===== config.mk =====
export PLATFORM = ihp-sg13g2
export DESIGN_NAME = serial_add_ctrl
export DESIGN_NICKNAME = d
export VERILOG_FILES = /design/src/rtl/serial_add_ctrl.sv
export SDC_FILE = /design/constraint.sdc
export NUM_CORES = 1
export LEC_CHECK = 0
export ABC_AREA = 1
export BUFFER_PORTS_ARGS = -buffer_cell sg13g2_buf_4
export CAP_MARGIN = 15
export CELL_PAD_IN_SITES_DETAIL_PLACEMENT = 0
export CELL_PAD_IN_SITES_GLOBAL_PLACEMENT = 2
export CORE_MARGIN = 18
export CORE_UTILIZATION = 40
export DETAILED_ROUTE_END_ITERATION = 12
export PLACE_DENSITY = 0.92
export SLEW_MARGIN = 10
export SYNTH_ARGS = -nofsm -noshare
export SYNTH_HDL_FRONTEND = slang
export SYNTH_SLANG_ARGS = --single-unit

===== constraint.sdc =====
create_clock -name clk -period 1.6 [get_ports clk]
set_input_delay 0.4 -clock clk [delete_from_list [all_inputs] [get_ports clk]]
set_output_delay 0.4 -clock clk [all_outputs]
set_load 0.02 [all_outputs]

===== src/rtl/serial_add_ctrl.sv =====
// Bit-serial add/subtract sequencer. One full-adder cell is reused across
// WIDTH cycles, LSB first, with a carry flip-flop linking successive bits.
// The result, carry-out and signed overflow are registered and held until the
// next completion.
module serial_add_ctrl #(
  parameter int unsigned WIDTH = 8
) (
  input  logic             clk,
  input  logic             rst_n,
  input  logic             start,
  input  logic             sub,
  input  logic [WIDTH-1:0] a,
  input  logic [WIDTH-1:0] b,
  output logic             busy,
  output logic             done,
  output logic [WIDTH-1:0] sum,
  output logic             c_out,
  output logic             ovf
);

  // Bit counter only has to reach WIDTH-1.
  localparam int unsigned CntW = (WIDTH > 1) ? $clog2(WIDTH) : 1;
  localparam logic [CntW-1:0] LastCnt = CntW'(WIDTH - 1);

  typedef enum logic [1:0] {
    StIdle = 2'd0,
    StRun  = 2'd1,
    StDone = 2'd2
  } state_e;

  state_e           state;
  logic [WIDTH-1:0] op_a;
  logic [WIDTH-1:0] op_b;
  logic [WIDTH-1:0] res_sr;
  logic             carry;
  logic [CntW-1:0]  cnt;

  logic             cell_sum;
  logic             cell_carry;
  logic [WIDTH-1:0] res_next;

  // The shared full-adder cell and the result register after this cycle's shift.
  always_comb begin
    cell_sum   = op_a[0] ^ op_b[0] ^ carry;
    cell_carry = (op_a[0] & op_b[0]) | (op_a[0] & carry) | (op_b[0] & carry);
    res_next   = {cell_sum, res_sr[WIDTH-1:1]};
  end

  // Sequencer FSM with all outputs registered.
  always_ff @(posedge clk or negedge rst_n) begin
    if (!rst_n) begin
      state  <= StIdle;
      op_a   <= '0;
      op_b   <= '0;
      res_sr <= '0;
      carry  <= 1'b0;
      cnt    <= '0;
      busy   <= 1'b0;
      done   <= 1'b0;
      sum    <= '0;
      c_out  <= 1'b0;
      ovf    <= 1'b0;
    end else begin
      unique case (state)
        StIdle: begin
          done <= 1'b0;
          if (start) begin
            // Subtraction is a + ~b + 1: invert b and seed the carry with 1.
            op_a   <= a;
            op_b   <= sub ? ~b : b;
            carry  <= sub;
            cnt    <= '0;
            res_sr <= '0;
            busy   <= 1'b1;
            state  <= StRun;
          end
        end
        StRun: begin
          res_sr <= res_next;
          op_a   <= op_a >> 1;
          op_b   <= op_b >> 1;
          carry  <= cell_carry;
          cnt    <= cnt + CntW'(1);
          if (cnt == LastCnt) begin
            sum   <= res_next;
            c_out <= cell_carry;
            // carry still holds the carry into the MSB at this point.
            ovf   <= carry ^ cell_carry;
            busy  <= 1'b0;
            done  <= 1'b1;
            state <= StDone;
          end
        end
        StDone: begin
          done  <= 1'b0;
          state <= StIdle;
        end
        default: begin
          busy  <= 1'b0;
          done  <= 1'b0;
          state <= StIdle;
        end
      endcase
    end
  end

endmodule


==> results of run 1 <==
## state kept, by name, summed over array words and instances, names as in the netlist
register	cells
c_out	1
ovf	1
carry	1
sum	8
busy	1
op_a	8
res_sr	7
done	1
cnt	3
op_b	8
state	2
## Yosys cell counts (all sizes together)
cell    instances  share of area
a21oi          12          0.034
a22oi           2         0.0061
buf            11          0.045
dfrbpq         41           0.56
inv            25          0.039
nand2          59           0.12
nand2b          7          0.018
nand3           5          0.013
nand3b          7          0.025
nor2           19          0.040
o21ai          25          0.063
xnor2           9          0.037
## final timing paths
check	end	start	slack (ns)	cells past startpoint
worst max register to register	op_a[4]$_DFFE_PN0P_	state[1]$_DFFE_PN0P_	0.54	7
worst min-delay path	op_b[7]$_DFFE_PN0P_	op_b[7]$_DFFE_PN0P_	0.29	2
worst min register to register	op_b[7]$_DFFE_PN0P_	op_b[7]$_DFFE_PN0P_	0.29	2
worst max-delay path	op_a[4]$_DFFE_PN0P_	state[1]$_DFFE_PN0P_	0.54	7
max in group asynchronous	op_a[0]$_DFFE_PN0P_	rst_n	0.77	3
min in group asynchronous	op_a[6]$_DFFE_PN0P_	rst_n	0.37	1
## area by class of cell
type                    count  share of cell area
clock buffers               9              0.0310
clock inverters             7             0.00904
inverters                  25              0.0327
multi-input cells         145               0.301
flip-flops and latches     41               0.477
repair buffers             56               0.150
## worst max-delay path: cells and delay by family, from the launching register on
family,cells,cell delay (ns)
AO/OA/AOI/OAI,2,0.12
buffers and inverters,3,0.42
flip-flops,1,0.22
AND/OR/NAND/NOR,2,0.17
## kinds of logic after synthesis
kind of cell / count (synthesis)
AND/OR/NAND/NOR: 97
AO/OA/AOI/OAI: 39
XOR/XNOR: 9
buffers and inverters: 36
flip-flops: 41
## stage by stage
| step | util | hold slack, ns | setup slack (ns) |
|---|---|---|---|
| 2_1_floorplan | - | 0.267 | 0.686 |
| 3_5_place_dp | 0.474 | 0.283 | 0.481 |
| 5_1_grt | 0.494 | 0.313 | 0.416 |
| 3_3_place_gp | 0.474 | 0.277 | 0.497 |
| 4_1_cts | 0.494 | 0.296 | 0.530 |
| 6_report | 0.494 | 0.293 | 0.538 |
## layout by cell type (no fill, tap or decap)
master     n
buf_1     25
o21ai_1   25
a21oi_1   10
buf_4     40
xnor2_1    9
a21oi_2    2
inv_1     31
nand2b_1   7
nand2_1   59
nor2_1    18
a22oi_1    2
nand3b_1   7
nor2_2     1
dfrbpq_1  41
inv_2      1
nand3_1    5
## power groups by stage
| stage | combinational [mW] | clock (mW) | sequential (mW) |
|---|---|---|---|
| detailed placement | 1.12 | 0 | 2.24 |
| global route | 1.27 | 0.509 | 2.26 |
| finish | 1.11 | 0.453 | 2.22 |
| CTS | 1.13 | 0.466 | 2.22 |
| floorplan | 0.739 | 0 | 2.26 |
| global placement | 1.11 | 0 | 2.23 |
## metal layers
layer,GRT usage,vias to the layer above
Metal3,0.0843,9
Metal1,-,848
Metal4,0,0
Metal5,0,-
Metal2,0.116,654
==> impl_metrics.csv, run 1 <==
group,metric,value,unit
cts,clockRootBuffer,"buf_4",
power_and_ir_drop,p_clk_frac,0.120,
floorplan,rows,24,
timing,fanout_violations,0,
power_and_ir_drop,finalPower,3.78,mW
timing,setup_tns,0,ns
global_routing,antenna_found_initial,0,
timing,slew_headroom,0.902,
layout,drive_above_1_share,0.155,
timing,min_period,1.06,ns
drt,wl_metal4,65,um
floorplan,taps,0,
global_routing,gr-usage-all-layers,0.0492,
synth,syn_avg_cell_area,16.1,um^2
place,place.gp.congestion,0.477,
synth,ys_types,17,
drt,post-route-drc-count,0,
timing,final_max_slew_viol_count,0,
critical_path,path_class,"reg2reg",
synth,synth_simple_gate_area_frac,0.215,
layout,multi_input_area,0.00127,mm^2
timing,fin_skew,0.00451,ns
layout,num-nets-final,298,
drt,wl_per_cell,19.6,um
critical_path,crit_slowest_cell,"dfrbpq_1",
critical_path,worstPathCellList,"inv_2 > nand2_1 > buf_1 > buf_1 > nand2b_1 > o21ai_1 > a21oi_1",
cts,cts_resized,0,
global_routing,grt_overflow,0,
power_and_ir_drop,leakage,290,nW
timing,worst_pin_slew,0.245,ns
drt,viasPerCell,5.34,
synth,syn_inst,222,
cts,cts.sinks,41,
critical_path,end_kind,"flop",
critical_path,cp.required,1.70,ns
cts,holdBufCountCts,0,
floorplan,num_io_pins,32,
power_and_ir_drop,power_frac_seq,0.586,
drt,drt_iter0_drc,35,
cts,post-cts-setup-buffers,0,
layout,seq_area,0.00201,mm^2
synth,ys_seq_elements,41,
drt,metal3_wirelength,2.57,mm
timing,finalHoldViolations,0,
place,port_buffers,31,
place,place_hpwl,4.34,mm
power_and_ir_drop,vdd_ir_drop_max,11.4,mV
drt,wl_metal2,2.92,mm
power_and_ir_drop,p_sw,1.03,mW
cts,htree_num_levels,3,
floorplan,start_util,0.419,
floorplan,dieArea,0.0170,mm^2
critical_path,cp.arrival,1.16,ns
critical_path,cp-start-kind,"flop",
synth,syn-num-nets,242,
floorplan,core,0.00853,mm^2
synth,synth-xor-area-share,0.0366,
synth,yosysWarnings,1,
timing,max_freq,942,MHz
power_and_ir_drop,p_int,2.75,mW
cts,clk_path_buf_depth,2,
floorplan,die_x,131,um
layout,area_growth,17.9,%
layout,design_area,0.00421,mm^2
power_and_ir_drop,comb_power_share,0.294,
drt,postRouteAntennaNets,0,
timing,rsz0062_at_grt,"false",
global_routing,grt_pass1_wl,9.41,mm
layout,nFillCells,519,
cts,numCtsBuffers,9,
timing,setup_viol,0,
min_path,holdCritPathClass,"reg2reg",
layout,fin_cells,283,
critical_path,critPathMaxFanout,8,
synth,synth_comb_area_leader,"simple AND/OR/NAND/NOR gates",
cts,clk_latency,0.22,ns
cts,cts_tree,"built",
synth,synth.area.mux_share,0,
layout,diodes,0,
drt,firstDrtPassIters,4,
place,dp_cells,267,
synth,synth-seq-area-share,0.562,
run_status,status,"finished, final reports clean",
critical_path,slowest_delay,0.22,ns
floorplan,die_h,131,um
global_routing,grt_start_max_net_pins,9,
power_and_ir_drop,power.density,897,mW/mm^2
timing,fin_crit_sh,0.664,
place,dpl-instance-area,0.00404,mm^2
drt,top_layer,"Metal4",
power_and_ir_drop,swShare,0.273,
drt,dr_total_vias,1511,
cts,path_clk_slew,0.05,ns
synth,netlist_area,0.00357,mm^2
synth,synth_compound_area_frac,0.103,
drt,wl,5.56,mm
global_routing,grt_pass1_vias,1629,
flow_run,drv_cap,0,
critical_path,cpMostUsedCell,"buf_1",
Note: power is estimated with default switching activity, not from simulation.
==> run 2: changes to the inputs <==
--- a/config.mk
+++ b/config.mk
@@ -11,9 +11,9 @@
 export CELL_PAD_IN_SITES_DETAIL_PLACEMENT = 0
 export CELL_PAD_IN_SITES_GLOBAL_PLACEMENT = 2
 export CORE_MARGIN = 18
-export CORE_UTILIZATION = 40
+export CORE_UTILIZATION = 33
 export DETAILED_ROUTE_END_ITERATION = 12
-export PLACE_DENSITY = 0.92
+export PLACE_DENSITY = 0.81
 export SLEW_MARGIN = 10
 export SYNTH_ARGS = -nofsm -noshare
 export SYNTH_HDL_FRONTEND = slang
==> constraint.sdc (replaced) <==
create_clock -name clk -period 0.96 [get_ports clk]
set_input_delay 0.24 -clock clk [delete_from_list [all_inputs] [get_ports clk]]
set_output_delay 0.24 -clock clk [all_outputs]
set_load 0.02 [all_outputs]
==> impl_metrics.csv, run 2 (same netlist as run 1, synthesis figures left out) <==
group,metric,value,unit
min_path,holdCritPathClass,"in2reg",
floorplan,die_x,140,um
drt,drt_iter0_drc,55,
critical_path,cp.arrival,0.99,ns
global_routing,grt_pass1_wl,9.94,mm
drt,wl_metal2,3.26,mm
power_and_ir_drop,power.density,1500,mW/mm^2
drt,wl_per_cell,20.6,um
timing,fin_crit_sh,0.914,
place,place_hpwl,4.53,mm
global_routing,grt_start_max_net_pins,9,
critical_path,reg2reg_from,"state[0]$_DFFE_PN0P_",
floorplan,num_io_pins,32,
cts,clk_path_buf_depth,2,
critical_path,end_kind,"flop",
floorplan,dieArea,0.0196,mm^2
cts,clk_latency,0.23,ns
critical_path,cp-start-kind,"flop",
drt,viasPerCell,5.24,
cts,cts.sinks,41,
layout,nFillCells,678,
cts,cts_tree,"built",
layout,diodes,0,
power_and_ir_drop,leakage,410,nW
timing,finalHoldViolations,0,
place,dpl-instance-area,0.00412,mm^2
layout,area_growth,22.3,%
drt,wl,6.02,mm
layout,top_regs,"op_a x8, op_b x8, sum x8",
flow_run,drv_cap,0,
drt,wl_metal4,18,um
timing,fin_skew,0.00382,ns
power_and_ir_drop,vdd_ir_drop_max,12.8,mV
global_routing,grt_overflow,0,
global_routing,grt-busiest-layer,"Metal2",
layout,layout_common_cells,"nand2_1, dfrbpq_1, buf_4",
cts,clockRootBuffer,"buf_4",
critical_path,critPathMaxFanout,7,
global_routing,gr-usage-all-layers,0.0463,
timing,min_period,0.878,ns
floorplan,rows,27,
timing,setup_viol,0,
critical_path,rrSetupSlack,0.08,ns
drt,firstDrtPassIters,3,
place,port_buffers,31,
layout,drive_above_1_share,0.202,
layout,design_area,0.00437,mm^2
timing,worst_pin_slew,0.230,ns
timing,fanout_violations,0,
floorplan,core,0.0106,mm^2
global_routing,metal3_usage,0.0780,
timing,slew_headroom,0.908,
cts,numCtsBuffers,9,
floorplan,start_util,0.338,
critical_path,crit_start,"state[0]$_DFFE_PN0P_",
floorplan,die_h,140,um
global_routing,antenna_found_initial,0,
global_routing,grt_pass1_vias,1659,
min_path,min-delay-start,"a[7]",
cts,holdBufCountCts,0,
global_routing,grtUsagemetal2,0.111,
timing,rsz0062_at_grt,"true",
cts,htree_num_levels,3,
run_status,status,"finished, final reports clean",
place,place.gp.congestion,0.473,
drt,dr_total_vias,1530,
timing,max_freq,1140,MHz
drt,postRouteAntennaNets,0,
critical_path,path_class,"reg2reg",
power_and_ir_drop,finalPower,6.54,mW
critical_path,cp.required,1.07,ns
layout,num-nets-final,307,
global_routing,metal4_usage,0,
cts,path_clk_slew,0.05,ns
timing,final_max_slew_viol_count,0,
layout,final_common_cell,"nand2_1",
floorplan,taps,0,
drt,metal3_wirelength,2.74,mm
drt,post-route-drc-count,0,
==> run 2: changes by cell type in the layout (fill, tap and decap cells not counted), sizes merged <==
cell | previous run | this run
buf | 65 | 74
==> run 2: layout make-up <==
| type | instances | area [um^2] | share of cell area |
|---|---|---|---|
| multi-input combinational | 145 | 1270 | 0.291 |
| clock buffer | 9 | 131 | 0.0299 |
| inverter | 25 | 140 | 0.0320 |
| sequential | 41 | 2010 | 0.460 |
| clock inverter | 7 | 38.1 | 0.00872 |
| timing repair buffer | 65 | 784 | 0.179 |
==> run 2: what timing repair did <==
item	CTS	global route
endpoints found under the setup margin	0	30
setup buffers	0	3
gates resized for setup	0	12
==> run 2: power by group <==
| group | switching, mW | internal (mW) | total (mW) |
|---|---|---|---|
| Combinational | 1.09 | 0.995 | 2.08 |
| Sequential | 0.288 | 3.40 | 3.68 |
| Clock | 0.410 | 0.366 | 0.777 |
==> run 2: metrics by stage <==
step | TNS, ns | utilization | cells | setup slack (ns) | hold WS [ns]
global placement | 0 | 0.389 | 273 | 0.0223 | 0.276
detailed placement | -0.00678 | 0.389 | 273 | -0.00545 | 0.281
floorplan | 0 | - | 222 | 0.200 | 0.267
global route | -0.0240 | 0.413 | 292 | -0.0127 | 0.165
finish | 0 | 0.413 | 292 | 0.0822 | 0.178
CTS | 0 | 0.405 | 289 | 0.000409 | 0.167
==> run 2: path summary, 6_finish.rpt <==
path                                        to  cells past startpoint
max                        op_b[0]$_DFFE_PN0P_                      7
min reg2reg                 sum[3]$_DFFE_PN0P_                      2
max in group asynchronous  op_b[2]$_DFFE_PN0P_                      2
max reg2reg                op_b[0]$_DFFE_PN0P_                      7
min                        op_a[7]$_DFFE_PN0P_                      3
min in group asynchronous  op_a[3]$_DFFE_PN0P_                      1
==> run 2: routing by layer <==
metal | vias to the layer above | share of wire
Metal1 | 869 | -
Metal2 | 655 | 0.54
Metal3 | 6 | 0.45
Metal4 | 0 | 0.0030
Metal5 | - | 0
==> run 2: critical path: stages (launching register included) <==
cell and delay (ns):
dfrbpq_1 0.19, buf_1 0.10, inv_2 0.05, a21oi_2 0.08
buf_8 0.10, buf_1 0.10, nand3b_1 0.10, nand2_1 0.04
==> run 3: changes to the inputs <==
--- a/config.mk
+++ b/config.mk
@@ -10,10 +10,12 @@
 export CAP_MARGIN = 15
 export CELL_PAD_IN_SITES_DETAIL_PLACEMENT = 0
 export CELL_PAD_IN_SITES_GLOBAL_PLACEMENT = 2
-export CORE_MARGIN = 18
-export CORE_UTILIZATION = 33
+export CORE_MARGIN = 24
+export CORE_UTILIZATION = 34
+export CTS_BUF_LIST = sg13g2_buf_2 sg13g2_buf_4 sg13g2_buf_8
 export DETAILED_ROUTE_END_ITERATION = 12
-export PLACE_DENSITY = 0.81
+export PLACE_DENSITY = 0.83
+export SETUP_SLACK_MARGIN = 0.4
 export SLEW_MARGIN = 10
 export SYNTH_ARGS = -nofsm -noshare
 export SYNTH_HDL_FRONTEND = slang
==> impl_metrics.csv, run 3 (same netlist as run 1, synthesis figures left out) <==
group,metric,value,unit
cts,holdBufCountCts,0,
drt,wl,6.36,mm
place,place.gp.congestion,0.462,
critical_path,crit_family,"simple AND/OR/NAND/NOR gates",
cts,htree_num_levels,3,
critical_path,slowest_delay,0.21,ns
cts,numCtsBuffers,9,
critical_path,end_kind,"flop",
critical_path,crit_slowest_cell,"dfrbpq_2",
layout,area_growth,41.9,%
timing,fin_skew,0.00818,ns
drt,postRouteAntennaNets,0,
timing,max_freq,1220,MHz
critical_path,cp-start-kind,"flop",
timing,setup_tns,0,ns
power_and_ir_drop,leakage,349,nW
global_routing,antenna_found_initial,0,
drt,wl_per_cell,20.8,um
power_and_ir_drop,vdd_ir_drop_max,13.5,mV
timing,fanout_violations,0,
global_routing,gr-usage-all-layers,0.0417,
timing,worst_pin_slew,0.219,ns
global_routing,grt_pass1_vias,1691,
critical_path,worstPathCellList,"inv_4 > nand2_2 > nor2_2 > buf_2 > buf_8 > nand2_2 > o21ai_1",
timing,fin_crit_sh,0.854,
cts,clk_path_buf_depth,2,
drt,viasPerCell,5.06,
power_and_ir_drop,power.density,1520,mW/mm^2
global_routing,grt_pass1_wl,10.3,mm
min_path,holdCritPathClass,"in2reg",
run_status,status,"finished, final reports clean",
place,dp_slack,0.0355,ns
timing,slew_headroom,0.913,
flow_run,drv_cap,0,
cts,cts_tree,"built",
floorplan,core,0.0100,mm^2
place,place_hpwl,4.67,mm
critical_path,cp.required,1.06,ns
layout,drive_above_1_share,0.426,
timing,final_max_slew_viol_count,0,
timing,finalHoldViolations,0,
layout,nFillCells,608,
floorplan,taps,0,
global_routing,grt_overflow,0,
critical_path,cp.arrival,0.92,ns
critical_path,cp_num_buf_inv,3,
floorplan,num_io_pins,32,
floorplan,dieArea,0.0227,mm^2
drt,dr_total_vias,1544,
floorplan,die_x,151,um
timing,min_period,0.820,ns
layout,final_common_cell,"nand2_1",
layout,layout_common_cells,"nand2_1, buf_4, inv_1",
cts,cts.sinks,41,
place,port_buffers,31,
timing,setup_viol,0,
floorplan,start_util,0.356,
floorplan,die_h,151,um
drt,drt_iter0_drc,56,
layout,top_regs,"op_a x8, op_b x8, sum x8",
critical_path,critPathMaxFanout,7,
global_routing,grt_start_max_net_pins,9,
cts,clk_latency,0.23,ns
cts,clockRootBuffer,"buf_4",
timing,fin_ws,0.140,ns
cts,path_clk_slew,0.04,ns
layout,diodes,0,
critical_path,path_class,"reg2reg",
critical_path,cpMostUsedCell,"nand2_2",
layout,num-nets-final,320,
drt,post-route-drc-count,0,
drt,firstDrtPassIters,4,
timing,rsz0062_at_grt,"true",
floorplan,rows,26,
run 3: routing by layer:
layer / GRT usage / wire length [um]
Metal2: 0.102 / 3580
Metal3: 0.0683 / 2780
Metal4: 0 / 0
Metal5: 0 / 0
run 3: final timing paths:
check / from / end / slack [ns] / cells after the start
max: state[1]$_DFFE_PN0P_ / sum[0]$_DFFE_PN0P_ / 0.14 / 7
min: a[7] / op_a[7]$_DFFE_PN0P_ / 0.18 / 3
max reg2reg: state[1]$_DFFE_PN0P_ / sum[0]$_DFFE_PN0P_ / 0.14 / 7
min reg2reg: res_sr[2]$_DFFE_PN0P_ / sum[1]$_DFFE_PN0P_ / 0.29 / 2
max in group asynchronous: rst_n / op_b[7]$_DFFE_PN0P_ / 0.44 / 2
min in group asynchronous: rst_n / cnt[1]$_DFFE_PN0P_ / 0.23 / 1
run 3: cell type report:
cell class	instances	area, um^2	share of cell area
multi-input combinational	145	1420	0.280
inverter	25	158	0.0311
clock buffer	9	131	0.0258
timing repair buffer	78	1290	0.254
clock inverter	7	38.1	0.00752
sequential	41	2030	0.401
run 3: what timing repair did:
item                       in CTS  in global routing
pin swaps                       5                  4
resized for setup              66                 11
setup endpoints to repair      53                 53
setup buffers                  19                  4
run 3: worst register-to-register path, delay by kind of cell (launching register included):
kind,cells,stage delay [ns]
compound gates,1,0.04
flops,1,0.21
simple gates,3,0.24
buf+inv,3,0.21
run 3: power breakdown:
part / switching [mW] / internal [mW]
registers: 0.384 / 3.45
logic: 1.30 / 1.83
clock network: 0.399 / 0.366
total: 2.08 / 5.65
run 3: per-stage QoR:
| step | utilization | std cells | instance area [um^2] | hold WS (ns) | power [mW] |
|---|---|---|---|---|---|
| floorplan | - | 222 | 3740 | 0.267 | 5.27 |
| detailed placement | 0.422 | 266 | 4240 | 0.281 | 5.85 |
| global route | 0.505 | 305 | 5070 | 0.156 | 8.22 |
| global placement | 0.422 | 266 | 4240 | 0.275 | 5.82 |
| finish | 0.505 | 305 | 5070 | 0.182 | 7.73 |
| CTS | 0.492 | 301 | 4950 | 0.168 | 7.57 |
